File: config.mk
export PLATFORM = ihp-sg13g2
export DESIGN_NAME = spi_master
export DESIGN_NICKNAME = d
export VERILOG_FILES = /design/src/rtl/spi_pkg.sv /design/src/rtl/spi_master_shifter.sv /design/src/rtl/spi_master.sv
export SDC_FILE = /design/constraint.sdc
export NUM_CORES = 1
export LEC_CHECK = 0
export BUFFER_PORTS_ARGS = -buffer_cell sg13g2_buf_4
export CAP_MARGIN = 0
export CORE_MARGIN = 20
export CORE_UTILIZATION = 33
export CTS_CLUSTER_SIZE = 6
export DETAILED_ROUTE_END_ITERATION = 10
export PLACE_DENSITY = 0.61
export SETUP_SLACK_MARGIN = 0.4
export SKIP_CTS_REPAIR_TIMING = 1
export SYNTH_ARGS = -nofsm -noshare
export SYNTH_HDL_FRONTEND = slang
export SYNTH_SLANG_ARGS = --single-unit
File: constraint.sdc
create_clock -name clk -period 3.2 [get_ports clk]
set_input_delay 0 -clock clk [delete_from_list [all_inputs] [get_ports clk]]
set_output_delay 0 -clock clk [all_outputs]
set_load 0.005 [all_outputs]
File: src/rtl/spi_pkg.sv
// Shared SPI frame definitions for the 4-command master/slave protocol.
package spi_pkg;

    localparam int FRAME_W = 11;
    localparam int DATA_W  = 8;

    typedef enum logic [1:0] {
        CMD_WR_ADDR = 2'b00,
        CMD_WR_DATA = 2'b01,
        CMD_RD_ADDR = 2'b10,
        CMD_RD_DATA = 2'b11
    } cmd_t;

    typedef enum logic [2:0] {
        ST_IDLE,
        ST_SELECT,
        ST_SHIFT,
        ST_WAIT,
        ST_RECV,
        ST_GAP
    } state_t;

    // Leading bit duplicates cmd[1] so the slave can pick its write/read path first.
    function automatic logic [FRAME_W-1:0] make_frame(input logic [1:0]        cmd,
                                                      input logic [DATA_W-1:0] data);
        return {cmd[1], cmd, data};
    endfunction

endpackage

File: src/rtl/spi_master_shifter.sv
// Frame shift-out register, response shift-in register and shared bit counter.
module spi_master_shifter
    import spi_pkg::*;
(
    input  logic              clk,
    input  logic              rst,
    input  logic              load,
    input  logic [FRAME_W-1:0] frame,
    input  logic              shift_en,
    input  logic              sample_en,
    input  logic              miso,
    input  logic              cnt_load,
    input  logic [3:0]        cnt_init,
    input  logic              cnt_dec,
    output logic              tx_bit,
    output logic [DATA_W-1:0] rx_next,
    output logic [3:0]        bit_cnt
);

    logic [FRAME_W-1:0] tx_sr;
    logic [DATA_W-1:0]  rx_sr;

    assign tx_bit  = tx_sr[FRAME_W-1];
    assign rx_next = {rx_sr[DATA_W-2:0], miso};

    always_ff @(posedge clk or posedge rst) begin
        if (rst) begin
            tx_sr   <= '0;
            rx_sr   <= '0;
            bit_cnt <= '0;
        end else begin
            if (load)
                tx_sr <= frame;
            else if (shift_en)
                tx_sr <= {tx_sr[FRAME_W-2:0], 1'b0};

            if (sample_en)
                rx_sr <= rx_next;

            if (cnt_load)
                bit_cnt <= cnt_init;
            else if (cnt_dec && bit_cnt != 4'd0)
                bit_cnt <= bit_cnt - 4'd1;
        end
    end

endmodule

File: src/rtl/spi_master.sv
// SPI master: turns command handshakes into SS_n/MOSI frames and returns RD_DATA bytes.
// state  | meaning
// IDLE   | SS_n high, cmd_ready high, waiting for a command
// SELECT | SS_n low one cycle before the first frame bit
// SHIFT  | 11 frame bits on MOSI, MSB first
// WAIT   | RD_DATA turnaround before MISO sampling
// RECV   | 8 MISO bits shifted in, MSB first
// GAP    | SS_n high for GAP cycles before returning to IDLE
module spi_master
    import spi_pkg::*;
#(
    parameter int TURNAROUND = 1,
    parameter int GAP        = 2
) (
    input  logic              clk,
    input  logic              rst,
    input  logic              cmd_valid,
    output logic              cmd_ready,
    input  logic [1:0]        cmd_type,
    input  logic [DATA_W-1:0] cmd_data,
    output logic              rsp_valid,
    output logic [DATA_W-1:0] rsp_data,
    output logic              busy,
    output logic              SS_n,
    output logic              MOSI,
    input  logic              MISO
);

    localparam logic [7:0] GAP_LOAD = 8'(GAP - 1);
    localparam logic [7:0] TA_LOAD  = 8'((TURNAROUND > 0) ? TURNAROUND - 1 : 0);

    state_t            state, next_state;
    logic              is_rd;
    logic [7:0]        tmr, tmr_init;
    logic              tmr_load;
    logic              cnt_load;
    logic [3:0]        cnt_init;
    logic [3:0]        bit_cnt;
    logic              tx_bit;
    logic [DATA_W-1:0] rx_next;
    logic              accept;
    logic              rsp_fire;

    assign cmd_ready = (state == ST_IDLE);
    assign accept    = cmd_ready && cmd_valid;
    // Last MISO sample lands one edge before RECV exits, with bit_cnt at 1.
    assign rsp_fire  = (state == ST_RECV) && (bit_cnt == 4'd1);

    spi_master_shifter u_shifter (
        .clk       (clk),
        .rst       (rst),
        .load      (accept),
        .frame     (make_frame(cmd_type, cmd_data)),
        .shift_en  (next_state == ST_SHIFT),
        .sample_en (next_state == ST_RECV),
        .miso      (MISO),
        .cnt_load  (cnt_load),
        .cnt_init  (cnt_init),
        .cnt_dec   (state == ST_SHIFT || state == ST_RECV),
        .tx_bit    (tx_bit),
        .rx_next   (rx_next),
        .bit_cnt   (bit_cnt)
    );

    always_ff @(posedge clk or posedge rst) begin
        if (rst)
            state <= ST_IDLE;
        else
            state <= next_state;
    end

    always_comb begin
        next_state = state;
        tmr_load   = 1'b0;
        tmr_init   = '0;
        cnt_load   = 1'b0;
        cnt_init   = '0;
        case (state)
            ST_IDLE:
                if (cmd_valid) next_state = ST_SELECT;
            ST_SELECT: begin
                next_state = ST_SHIFT;
                cnt_load   = 1'b1;
                cnt_init   = 4'(FRAME_W - 1);
            end
            ST_SHIFT:
                if (bit_cnt == 4'd0) begin
                    if (!is_rd) begin
                        next_state = ST_GAP;
                        tmr_load   = 1'b1;
                        tmr_init   = GAP_LOAD;
                    end else if (TURNAROUND == 0) begin
                        next_state = ST_RECV;
                        cnt_load   = 1'b1;
                        cnt_init   = 4'(DATA_W - 1);
                    end else begin
                        next_state = ST_WAIT;
                        tmr_load   = 1'b1;
                        tmr_init   = TA_LOAD;
                    end
                end
            ST_WAIT:
                if (tmr == 8'd0) begin
                    next_state = ST_RECV;
                    cnt_load   = 1'b1;
                    cnt_init   = 4'(DATA_W - 1);
                end
            ST_RECV:
                if (bit_cnt == 4'd0) begin
                    next_state = ST_GAP;
                    tmr_load   = 1'b1;
                    tmr_init   = GAP_LOAD;
                end
            ST_GAP:
                if (tmr == 8'd0) next_state = ST_IDLE;
            default:
                next_state = ST_IDLE;
        endcase
    end

    always_ff @(posedge clk or posedge rst) begin
        if (rst) begin
            is_rd     <= 1'b0;
            tmr       <= '0;
            SS_n      <= 1'b1;
            MOSI      <= 1'b0;
            busy      <= 1'b0;
            rsp_valid <= 1'b0;
            rsp_data  <= '0;
        end else begin
            if (accept)
                is_rd <= (cmd_type == CMD_RD_DATA);
            if (tmr_load)
                tmr <= tmr_init;
            else if (tmr != 8'd0)
                tmr <= tmr - 8'd1;
            SS_n      <= (next_state == ST_IDLE) || (next_state == ST_GAP);
            MOSI      <= (next_state == ST_SHIFT) && tx_bit;
            busy      <= (next_state != ST_IDLE);
            rsp_valid <= rsp_fire;
            if (rsp_fire)
                rsp_data <= rx_next;
        end
    end

endmodule

### After elaboration in Yosys (flattened, before gate mapping)

Cells that the tools add are included.

* add/sub/neg operators: 2
* equality and inequality tests: 10
* muxes and demuxes: 23
* reductions and logical operators: 17

Operator list (count)
* 2-to-1 mux 11 bit: 2
* 2-to-1 mux 3 bit: 7
* one-hot mux 3 bit (6 select lines): 1
* 2-to-1 mux 8 bit: 2
* == test 3 bit (second input constant): 4
* == test 3 x 2 -> 1 bit (second input constant): 3
* logical NOT 8 bit: 1
* 2-to-1 mux 4 bit: 2
* one-hot mux 4 bit (2 select lines): 1
* nonzero test 8 bit: 1
* subtractor 8 x 1 -> 8 bit (second input constant): 1
* logical NOT 3 bit: 2
* 2-to-1 mux 1 bit: 6
* nonzero test 2 bit: 3
* == test 4 x 1 -> 1 bit (second input constant): 1
* logical AND 1 bit: 4
* logical NOT 4 bit: 1
* one-hot mux 1 bit (2 select lines): 2
* nonzero test 4 bit: 1
* subtractor 4 x 1 -> 4 bit (second input constant): 1
* == test 3 x 1 -> 1 bit (second input constant): 1
* nonzero test 3 bit: 1
* == test 2 bit (second input constant): 1
* logical OR 1 bit: 2
* OR reduction 2 bit: 1

* bits in registers: 46
* logic and storage cells: 63

### Depth between registers and ports, before layout

Gate-level depths: netlist (run 1).

* depth in word-level cells: 6
* depth in mapped cells: 7

### Modules after synthesis

Synthesis (run 1) repeated with hierarchy kept, for this count alone.

* cell total of the unflattened synthesis: 219
* area total of the unflattened synthesis: 4047.8 sq um

By module, submodules not included
* spi_master: times used 1, cells each 119, area an instance 2215.3 sq um
* spi_master_shifter: times used 1, cells each 100, area an instance 1832.5 sq um

### Worst setup path before layout (run 1)

No wires, ideal clock.

* kind: register -> register
* from: reg tmr[0]
* to: reg u_shifter.rx_sr[1]
* arrival: 1063 ps
* path slack: 2015 ps
* stages on the path, launching flop included: 7
* clock period less this slack: 1185 ps
* path through: dfrbpq_1 -> or4_1 -> buf_4 -> nor3_2 -> nor3_2 -> nor2_2 -> mux2_1

* cells in the longest elaborated chain, start to end: 4
* elaborated cells on any way between the ends: 5
* classes of those cells: 1 x eq/ne; 3 x mux; 1 x reduce/logical

Ends and longest elaborated chain
* start, declared: line spi_master.sv:34 `logic [7:0] tmr, tmr_init;`
* start signal, assigned: line spi_master.sv:134 `tmr <= tmr_init;`
* start signal, assigned: line spi_master.sv:136 `tmr <= tmr - 8'd1;`
* logical NOT 8 bit (*): line spi_master.sv:103, spi_master.sv:115
* 2-to-1 mux 3 bit (on tied branches): line spi_master.sv:115, spi_master.sv:103
* one-hot mux 3 bit (6 select lines) (*): line spi_master.sv:78 `case (state)`
* == test 3 bit (*): line spi_master.sv:55 `.sample_en (next_state == ST_RECV),`
* end signal, assigned: line spi_master_shifter.sv:38 `rx_sr <= rx_next;`
* end, declared: line spi_master_shifter.sv:21 `logic [DATA_W-1:0] rx_sr;`

Every way passes the cells marked *; elsewhere a longest branch is shown, timed or not.
A chain may end at the register's enable or synchronous reset.

### Worst setup path in the final report (run 1)

* from: reg tmr[0]
* to: reg u_shifter.tx_sr[2]

* cells in the longest elaborated chain, start to end: 5
* elaborated cells on any way between the ends: 6
* classes of those cells: 1 x eq/ne; 3 x mux; 2 x reduce/logical

Ends and longest elaborated chain
* logical NOT 8 bit (*): line spi_master.sv:103, spi_master.sv:115
* 2-to-1 mux 3 bit (on tied branches): line spi_master.sv:115, spi_master.sv:103
* one-hot mux 3 bit (6 select lines) (*): line spi_master.sv:78
* via next_state[0]: line spi_master.sv:32 `state_t state, next_state;`
* == test 3 x 2 -> 1 bit (*): line spi_master.sv:54 `.shift_en (next_state == ST_SHIFT),`
* nonzero test 2 bit (no source line) (*)
* end signal, assigned: line spi_master_shifter.sv:33 `tx_sr <= frame;`
* end signal, assigned: line spi_master_shifter.sv:35 `tx_sr <= {tx_sr[FRAME_W-2:0], 1'b0};`
* end, declared: line spi_master_shifter.sv:20 `logic [FRAME_W-1:0] tx_sr;`

Mark *: on every way through the listed nets, which the timed path passes. The rest lies on a longest branch.

==> results by group, run 1 <==
Status
  • Run status: complete, no violations

Clock tree
  • CTS tree: done
  • Clk root buf: buf_4
  • Clk Latency, worst-skew pair: roughly 0.23 ns
  • CTS Sinks: 46
  • CTS Buffer Depth: 2
  • CTS Buf Count: 9
  • Clock slew at reported path FFs: 0.04 ns
  • CTS H-tree depth: 3

Detailed routing
  • Post-Route WL: around 5600 microns
  • Drc violations: 0
  • Number of routed nets with antenna violations: 0
  • Pre-antenna DRT Iters: 4
  • Detail-routed via count per cell: approximately 6
  • Drt initial violations: 31
  • Routed length per instance: about 25 microns
  • Routed vias: about 1400

STA
  • Max-slew violation count: 0
  • Tcrit/Tclk final: a little under half
  • RSZ-0062 raised after global routing: no
  • Slew headroom: approximately nine tenths
  • Final setup violation count: 0
  • Setup TNS: 0 ns
  • Pin slew with the least headroom to its limit: between 0.2 and 0.25 ns
  • Tmin final: 1.48 ns
  • Max Fclk: a little under 700 MHz
  • Max-fanout violation count: 0
  • Clock Skews: a little under 0.005 ns
  • Final Hold Viols: 0

Power
  • Pleak: between 400 and 500 nW
  • PwrDens: between 400 and 500 nW/um^2
  • Peak VDD IR: between 2 and 2.5 mV

Cells and area
  • Commonest non-fill, non-tap cells in the layout: dfrbpq_1 (46), mux2_1 (35), buf_4 (35), o21ai_1 (13), inv_1 (12)
  • Share of layout cells above drive strength 1: ~20%
  • Most common cell after layout, fill and taps aside: dfrbpq_1
  • Nets: roughly 240
  • Inserted Diodes: 0
  • Fill count: ~670
  • Layout area overhead: 15.3%
  • Multi-input combinational cell area: between 1000 and 1500 sq um
  • Reg area: ~2300 sq um
  • Final Cell Area: roughly 4400 sq um

Worst setup path
  • Worst endpoint required time: approximately 3.3 ns
  • WP data arrival: 1.59 ns
  • Cell Chain, Critical Path: or4_1 -> nor3_2 -> o21ai_1 -> nor2_2 -> buf_1 -> mux2_1
  • Worst r2r src: tmr[0]$_DFFE_PP0P_
  • CP Launch Type: flip-flop
  • CP startpoint: tmr[0]$_DFFE_PP0P_
  • Reg2Reg Setup Slack: between 1.5 and 2 ns
  • Crit end category: flip-flop
  • Critical setup path kind: flip-flop to flip-flop
  • Slowest stage cell, crit path: or4_1
  • Max FO, Critical Path: 7
  • Largest stage delay on the critical path: a little over 0.3 ns

Floorplan
  • Vert. Die Dim: about 150 microns
  • Io pins: 27
  • Starting density of the core: a little over a third
  • Site Rows: 27
  • Tapcells: 0
  • Core Area: roughly 11000 sq um
  • Die ar.: 21900 sq um
  • Die W: around 150 microns

Yosys
  • #FFs+latches synth: between 40 and 50
  • Post-synthesis sequential area ratio: 58.5%
  • Syn Nets: slightly below 200
  • Syn avg cell area: 21.5 sq um
  • Post-Synthesis Cell Area: 3850 sq um
  • Synth cell types: 29
  • Total number of yosys warnings: 1
  • Synth Instances: between 150 and 200

Global routing
  • Vias in the first global route: approximately 1500
  • Largest net degree at the start of global routing: 9
  • GRT Total Usage: roughly 3.8%
  • First-pass GRT wire length: about 9200 microns
  • GRT overflow: 0
  • Initial antenna violation count: 0

Placement
  • Dpl hpwl: ~4300 microns
  • Final GP Congestion: approximately 0.47
  • IO Port Bufs: 26
  • Dpl cell area: roughly 4200 sq um

Run
  • Total of max-cap violations: 0

Min path
  • Worst Hold Class: input pin to flip-flop
  • Origin of the worst min-delay path: cmd_data[3]
## power breakdown
| part | total, mW | internal (mW) | switching [mW] |
|---|---|---|---|
| combinational | 0.593 | 0.354 | 0.239 |
| clock | 0.227 | 0.105 | 0.122 |
| sequential | 1.18 | 1.07 | 0.106 |
## path summary, 6_finish.rpt
| kind | to | depth (start not counted) |
|---|---|---|
| min reg2reg | MOSI$_DFF_PP0_ | 1 |
| min in group asynchronous | busy$_DFF_PP0_ | 2 |
| min | u_shifter.tx_sr[3]$_DFFE_PP0P_ | 3 |
| max in group asynchronous | u_shifter.tx_sr[7]$_DFFE_PP0P_ | 4 |
| max | u_shifter.tx_sr[2]$_DFFE_PP0P_ | 6 |
| max reg2reg | u_shifter.tx_sr[2]$_DFFE_PP0P_ | 6 |
## per-layer routing
layer | wire length [microns] | GRT usage [%] | vias up | share of wire (%)
Metal5 | 0 | 0 | - | 0
Metal3 | 2590 | 6.53 | 17 | 46
Metal2 | 2980 | 9.18 | 607 | 53
Metal1 | - | - | 760 | -
Metal4 | 47 | 0 | 0 | 0.84
## cell usage after synthesis
cell / number / area [sq um]
dfrbpq_1: 46 / 2250
mux2_1: 35 / 635
o21ai_1: 13 / 118
inv_1: 10 / 54.4
a21oi_1: 9 / 81.6
nor3_1: 8 / 72.6
nand2b_1: 7 / 63.5
nand2_1: 6 / 43.5
nor2_1: 5 / 36.3
and2_1: 4 / 36.3
nor2b_1: 4 / 36.3
nor3_2: 4 / 65.3
nor4_1: 4 / 43.5
nand3_1: 3 / 27.2
a21o_1: 2 / 25.4
buf_1: 2 / 14.5
buf_4: 2 / 29.0
nand3b_1: 2 / 25.4
nor2_2: 2 / 21.8
or4_2: 2 / 32.7
and3_1: 1 / 12.7
buf_8: 1 / 23.6
nor4_2: 1 / 21.8
or2_1: 1 / 9.07
or2_2: 1 / 10.9
or3_2: 1 / 14.5
or4_1: 1 / 14.5
xnor2_1: 1 / 14.5
xor2_1: 1 / 14.5
## cell families (layout without fill, tap and decap cells)
family	after synthesis	in the layout	share of synthesized area, %
compound gates	24	24	5.84
buf+inv	15	61	3.16
simple gates	57	57	15.3
mux	35	35	16.5
flops	46	46	58.5
xor+xnor	2	2	0.754
## flip-flops by register name, summed over array words and instances (netlist names)
signal             flops
rsp_valid              1
is_rd                  1
u_shifter.bit_cnt      4
state                  3
u_shifter.tx_sr       11
SS_n                   1
u_shifter.rx_sr        7
rsp_data               8
busy                   1
tmr                    8
MOSI                   1
## critical path, delay by kind of cell, from the launching register on
family	cells	cell delay, ns
and+or+nand+nor	3	0.59
muxes	1	0.20
DFF	1	0.22
buffers and inverters	1	0.23
AOI/OAI and AO/OA	1	0.12
## area by class of cell
type	instances	area share, %
sequential	46	50.7
multi-input combinational	118	33.3
timing repair buffer	40	11.6
clock buffer	9	2.94
inverter	10	1.23
clock inverter	2	0.245
## through the flow
stage	power, mW	hold slack (ns)	worst slack (ns)	utilization, %	cells
after floorplan	1.65	0.0956	2.02	-	179
after global placement	1.77	0.174	1.76	38.6	210
after detailed placement	1.78	0.181	1.72	38.6	210
after CTS	2.01	-0.0806	1.71	39.9	221
after global routing	2.11	0.0384	1.60	40.5	225
final	2.00	0.0637	1.72	40.5	225
Note: power is estimated with default switching activity, not from simulation.
==> run 2, diff against run 1 <==
clock period = 1.4 ns   (was 3.2 ns; I/O delays follow)
==> results by group, run 2 (synthesis results as in run 1) <==
Status
  • Run status: complete, no violations

Cells and area
  • Biggest register: u_shifter.tx_sr
  • Most common cell after layout, fill and taps aside: buf_4
  • Nets: approximately 270
  • Fill count: approximately 640
  • Final Cell Area: between 4000 and 5000 sq um
  • Commonest non-fill, non-tap cells in the layout: buf_4 (36), dfrbpq_1 (35), mux2_1 (35), buf_1 (34), o21ai_1 (13)
  • Layout area overhead: 27.7%
  • Fin util: 44.8%
  • Share of layout cells above drive strength 1: roughly a third
  • Post-route insts no fill: 260
  • Max reg flops: 11
  • Inserted Diodes: 0
  • Largest regs: u_shifter.tx_sr x11, rsp_data x8, tmr x8

STA
  • Hold slack: 0.0302 ns
  • Setup WS post-layout: 0.221 ns
  • Max-fanout violation count: 0
  • Tcrit/Tclk final: between 80% and 90%
  • Final setup violation count: 0
  • Final Hold Viols: 0
  • Max-slew violation count: 0
  • Max Fclk: roughly 850 MHz
  • Clock Skews: between 0.01 and 0.015 ns
  • Pin slew with the least headroom to its limit: between 0.2 and 0.25 ns
  • Slew headroom: roughly nine tenths
  • RSZ-0062 raised after global routing: yes
  • Setup TNS: 0 ns
  • Tmin final: 1.18 ns

Placement
  • Dpl hpwl: roughly 4200 microns
  • Pre-CTS setup slack: between 0.1 and 0.15 ns
  • Placed insts: 215
  • Final GP Congestion: roughly 0.47
  • IO Port Bufs: 26
  • Dpl cell area: approximately 4300 sq um

Clock tree
  • CTS Buffer Depth: 2
  • Clk root buf: buf_4
  • CTS H-tree depth: 3
  • Clk Latency, worst-skew pair: roughly 0.23 ns
  • CTS Sinks: between 40 and 50
  • CTS tree: done
  • Clock slew at reported path FFs: ~0.050 ns
  • CTS Buf Count: 9

Power
  • Switching Fraction: a little under a quarter
  • Clk pwr share: approximately 11%
  • PwrDens: between 1000 and 1500 nW/um^2
  • Switching power: between 1 and 1.5 mW
  • Internal power: about 3.9 mW
  • Total power draw: approximately 5 mW
  • Pleak: 413 nW
  • Reg power frac: between 50 and 60%
  • Peak VDD IR: about 6 mV
  • Logic pwr share: between 30% and 40%

Floorplan
  • Vert. Die Dim: about 150 microns
  • Starting density of the core: about a third
  • Core Area: ~11000 sq um
  • Site Rows: 27
  • Die W: ~150 microns
  • Io pins: 27
  • Tapcells: 0
  • Die ar.: ~22000 sq um

Min path
  • Worst Hold Class: input pin to asynchronous set/reset pin

Detailed routing
  • Routed length per instance: 23.3 microns
  • Drc violations: 0
  • Detail-routed via count per cell: 5.65
  • Routed vias: between 1000 and 1500
  • Post-Route WL: 6050 microns
  • Pre-antenna DRT Iters: 4
  • Drt initial violations: 43
  • Number of routed nets with antenna violations: 0

Worst setup path
  • Reg2Reg Setup Slack: approximately 0.22 ns
  • WP data arrival: about 1.3 ns
  • Worst endpoint required time: roughly 1.5 ns
  • Crit end category: flip-flop
  • CP Launch Type: flip-flop
  • Max FO, Critical Path: 8
  • Critical setup path kind: flip-flop to flip-flop

Global routing
  • GRT Total Usage: approximately 3.8%
  • Largest net degree at the start of global routing: 9
  • Initial antenna violation count: 0
  • First-pass GRT wire length: ~9100 microns
  • Vias in the first global route: about 1500
  • GRT overflow: 0

Run
  • Total of max-cap violations: 0
[run 2: final cells by class]
cell class	count	area [sq um]	share of cell area, %
Sequential cell	46	2270	46.2
Multi-Input combinational cell	118	1550	31.5
Timing Repair Buffer	70	860	17.5
Clock buffer	14	167	3.39
Inverter	10	58.1	1.18
Clock inverter	2	10.9	0.221
[run 2: final timing paths]
kind                                                      start                             end  cells past startpoint
worst max-delay path                         tmr[6]$_DFFE_PP0P_  u_shifter.tx_sr[1]$_DFFE_PP0P_                      6
worst min-delay path                                        rst  u_shifter.tx_sr[7]$_DFFE_PP0P_                      2
worst max register to register               tmr[6]$_DFFE_PP0P_  u_shifter.tx_sr[1]$_DFFE_PP0P_                      6
worst min register to register  u_shifter.tx_sr[10]$_DFFE_PP0P_                  MOSI$_DFF_PP0_                      1
max in group asynchronous                                   rst              tmr[4]$_DFFE_PP0P_                      4
min in group clk                                      cmd_valid              state[0]$_DFF_PP0_                      4
[run 2: per-layer routing]
layer	track usage [%]	wire, microns
Metal3	6.24	2580
Metal5	0	0
Metal4	0	92
Metal2	9.11	3370
[run 2: worst max-delay path, stage by stage (launching register included)]
cell and delay, ns:
dfrbpq_2 0.20, or4_2 0.29, nor3_2 0.09, o21ai_1 0.10
nor2_2 0.11, buf_8 0.12, mux2_1 0.16
[run 2: power by group through the flow]
| stage | logic [mW] | clock network (mW) | registers [mW] |
|---|---|---|---|
| after global routing | 1.98 | 0.640 | 2.75 |
| after detailed placement | 1.40 | 0 | 2.73 |
| after CTS | 1.41 | 0.593 | 2.71 |
| after floorplan | 1.13 | 0 | 2.66 |
| after global placement | 1.39 | 0 | 2.73 |
| final | 1.84 | 0.572 | 2.71 |
==> run 3, diff against run 2 <==
PLACE_DENSITY = 0.63   (was 0.61)
clock period = 1 ns   (was 1.4 ns; I/O delays follow)
==> results by group, run 3 (synthesis results as in run 1) <==
Status
  • Run status: complete, but fails checks
  • Failing checks: negative setup slack

Cells and area
  • Biggest register: u_shifter.tx_sr
  • Commonest non-fill, non-tap cells in the layout: buf_1 (45), dfrbpq_1 (37), buf_4 (36), mux2_1 (35), buf_2 (14)
  • Nets: ~290
  • Largest regs: u_shifter.tx_sr x11, rsp_data x8, tmr x8
  • Fill count: approximately 650
  • Post-route insts no fill: between 200 and 300
  • Most common cell after layout, fill and taps aside: buf_1
  • Multi-input combinational cell area: 1590 sq um
  • Max reg flops: 11
  • Inserted Diodes: 0
  • Layout area overhead: 34.3%
  • Share of layout cells above drive strength 1: between 30% and 40%
  • Reg area: 2270 sq um

Global routing
  • First-pass GRT wire length: a little under 10000 microns
  • GRT overflow: 0
  • Vias in the first global route: about 1600
  • Initial antenna violation count: 0
  • GRT Total Usage: roughly 4%
  • Largest net degree at the start of global routing: 9

Clock tree
  • CTS Buf Count: 9
  • CTS tree: done
  • Clock slew at reported path FFs: ~0.05 ns
  • Clk Latency, worst-skew pair: about 0.23 ns
  • CTS Buffer Depth: 2
  • CTS H-tree depth: 3
  • CTS Sinks: 46
  • Clk root buf: buf_4

Detailed routing
  • Routed wl Metal3: just under 3000 microns
  • Pre-antenna DRT Iters: 4
  • Drt initial violations: 52
  • Detail Route Metal4 WL: between 100 and 150 microns
  • Wl on Metal2: 3550 microns
  • Routed length per instance: approximately 23 microns
  • Number of routed nets with antenna violations: 0
  • Detail-routed via count per cell: between 5 and 6
  • Routed vias: between 1500 and 2000
  • Post-Route WL: 6610 microns
  • Drc violations: 0

Worst setup path
  • Slowest stage cell, crit path: or4_2
  • WP data arrival: roughly 1.3 ns
  • CP Launch Type: flip-flop
  • Cell Chain, Critical Path: or4_2 -> nor3_2 -> o21ai_1 -> nor2_2 -> buf_8 -> mux2_1
  • Max FO, Critical Path: 5
  • Largest stage delay on the critical path: 0.27 ns
  • Worst endpoint required time: 1.11 ns
  • Crit end category: flip-flop
  • Critical setup path kind: flip-flop to flip-flop

Floorplan
  • Site Rows: 27
  • Die ar.: approximately 22000 sq um
  • Die W: around 150 microns
  • Io pins: 27
  • Vert. Die Dim: between 100 and 150 microns
  • Tapcells: 0
  • Core Area: 11000 sq um
  • Starting density of the core: approximately a third

Min path
  • Worst Hold Class: input pin to asynchronous set/reset pin

Power
  • Peak VDD IR: 10.3 mV
  • Total power draw: around 7.4 mW
  • Pleak: between 300 and 400 nW
  • Switching Fraction: roughly 25%
  • PwrDens: 1420 nW/um^2
  • Clk pwr share: between 10% and 20%
  • Switching power: 1.81 mW
  • Internal power: between 5 and 6 mW
  • Logic pwr share: just under 40%
  • Reg power frac: between 50% and 60%

Placement
  • Final GP Congestion: ~0.49
  • Dpl hpwl: roughly 4900 microns
  • Pre-CTS setup slack: -0.153 ns
  • Placed insts: 253
  • IO Port Bufs: 26

STA
  • Slew headroom: between 90% and 100%
  • Final setup violation count: 40
  • Setup WS post-layout: -0.163 ns
  • Final Hold Viols: 0
  • Max-fanout violation count: 0
  • Max-slew violation count: 0
  • Clock Skews: between 0.007 and 0.008 ns
  • Tmin final: ~1.2 ns
  • RSZ-0062 raised after global routing: yes
  • Pin slew with the least headroom to its limit: between 0.2 and 0.25 ns
  • Max Fclk: between 800 and 900 MHz
  • Tcrit/Tclk final: 116%

Run
  • Total of max-cap violations: 0
==> run 3: final cells by class <==
cell class,instances,share of cell area [%]
flip-flops and latches,46,43.9
inverters,10,1.37
multi-input cells,118,30.8
clock inverters,2,0.210
clock buffers,13,3.09
repair buffers,94,20.7
==> run 3: critical path: cells and delay by family (launching register included) <==
kind,cells,cell delay [ns]
buffers and inverters,1,0.11
multiplexers,1,0.15
flip-flops,1,0.19
AO/OA/AOI/OAI,1,0.11
AND/OR/NAND/NOR,3,0.48
==> run 3: path summary, 6_finish.rpt <==
kind | slack [ns] | startpoint | endpoint | depth (start not counted)
max | -0.16 | tmr[7]$_DFFE_PP0P_ | u_shifter.tx_sr[8]$_DFFE_PP0P_ | 6
min | 0.02 | rst | u_shifter.rx_sr[0]$_DFFE_PP0P_ | 2
max reg2reg | -0.16 | tmr[7]$_DFFE_PP0P_ | u_shifter.tx_sr[8]$_DFFE_PP0P_ | 6
min reg2reg | 0.28 | u_shifter.tx_sr[10]$_DFFE_PP0P_ | MOSI$_DFF_PP0_ | 1
max in group asynchronous | 0.60 | rst | rsp_data[7]$_DFFE_PP0P_ | 4
min in group clk | 0.06 | cmd_data[5] | u_shifter.tx_sr[5]$_DFFE_PP0P_ | 3
==> run 3: through the flow <==
stage	cell area, sq um	TNS [ns]	hold WS, ns	util [%]
after global routing	5170	-5.42	0.00724	47.1
after global placement	4680	-2.37	0.163	42.6
final	5170	-3.54	0.0198	47.1
after CTS	4850	-3.64	-0.0871	44.2
after floorplan	3950	-2.59	0.0956	-
after detailed placement	4680	-2.73	0.165	42.6
==> run 3: metal layers <==
layer   global-route usage (%)  vias up  part of all wire [%]
Metal5                       0        -                     0
Metal4                       0        0                   1.9
Metal3                    6.90       24                    44
Metal2                    9.84      681                    54
Metal1                       -      873                     -
==> run 3: power groups by stage <==
stage | registers (mW) | logic (mW) | clock network [mW]
detailed placement | 3.77 | 2.46 | 0
finish | 3.72 | 2.85 | 0.790
floorplan | 3.74 | 1.63 | 0
CTS | 3.74 | 2.47 | 0.816
global route | 3.77 | 3.07 | 0.881
global placement | 3.76 | 2.41 | 0
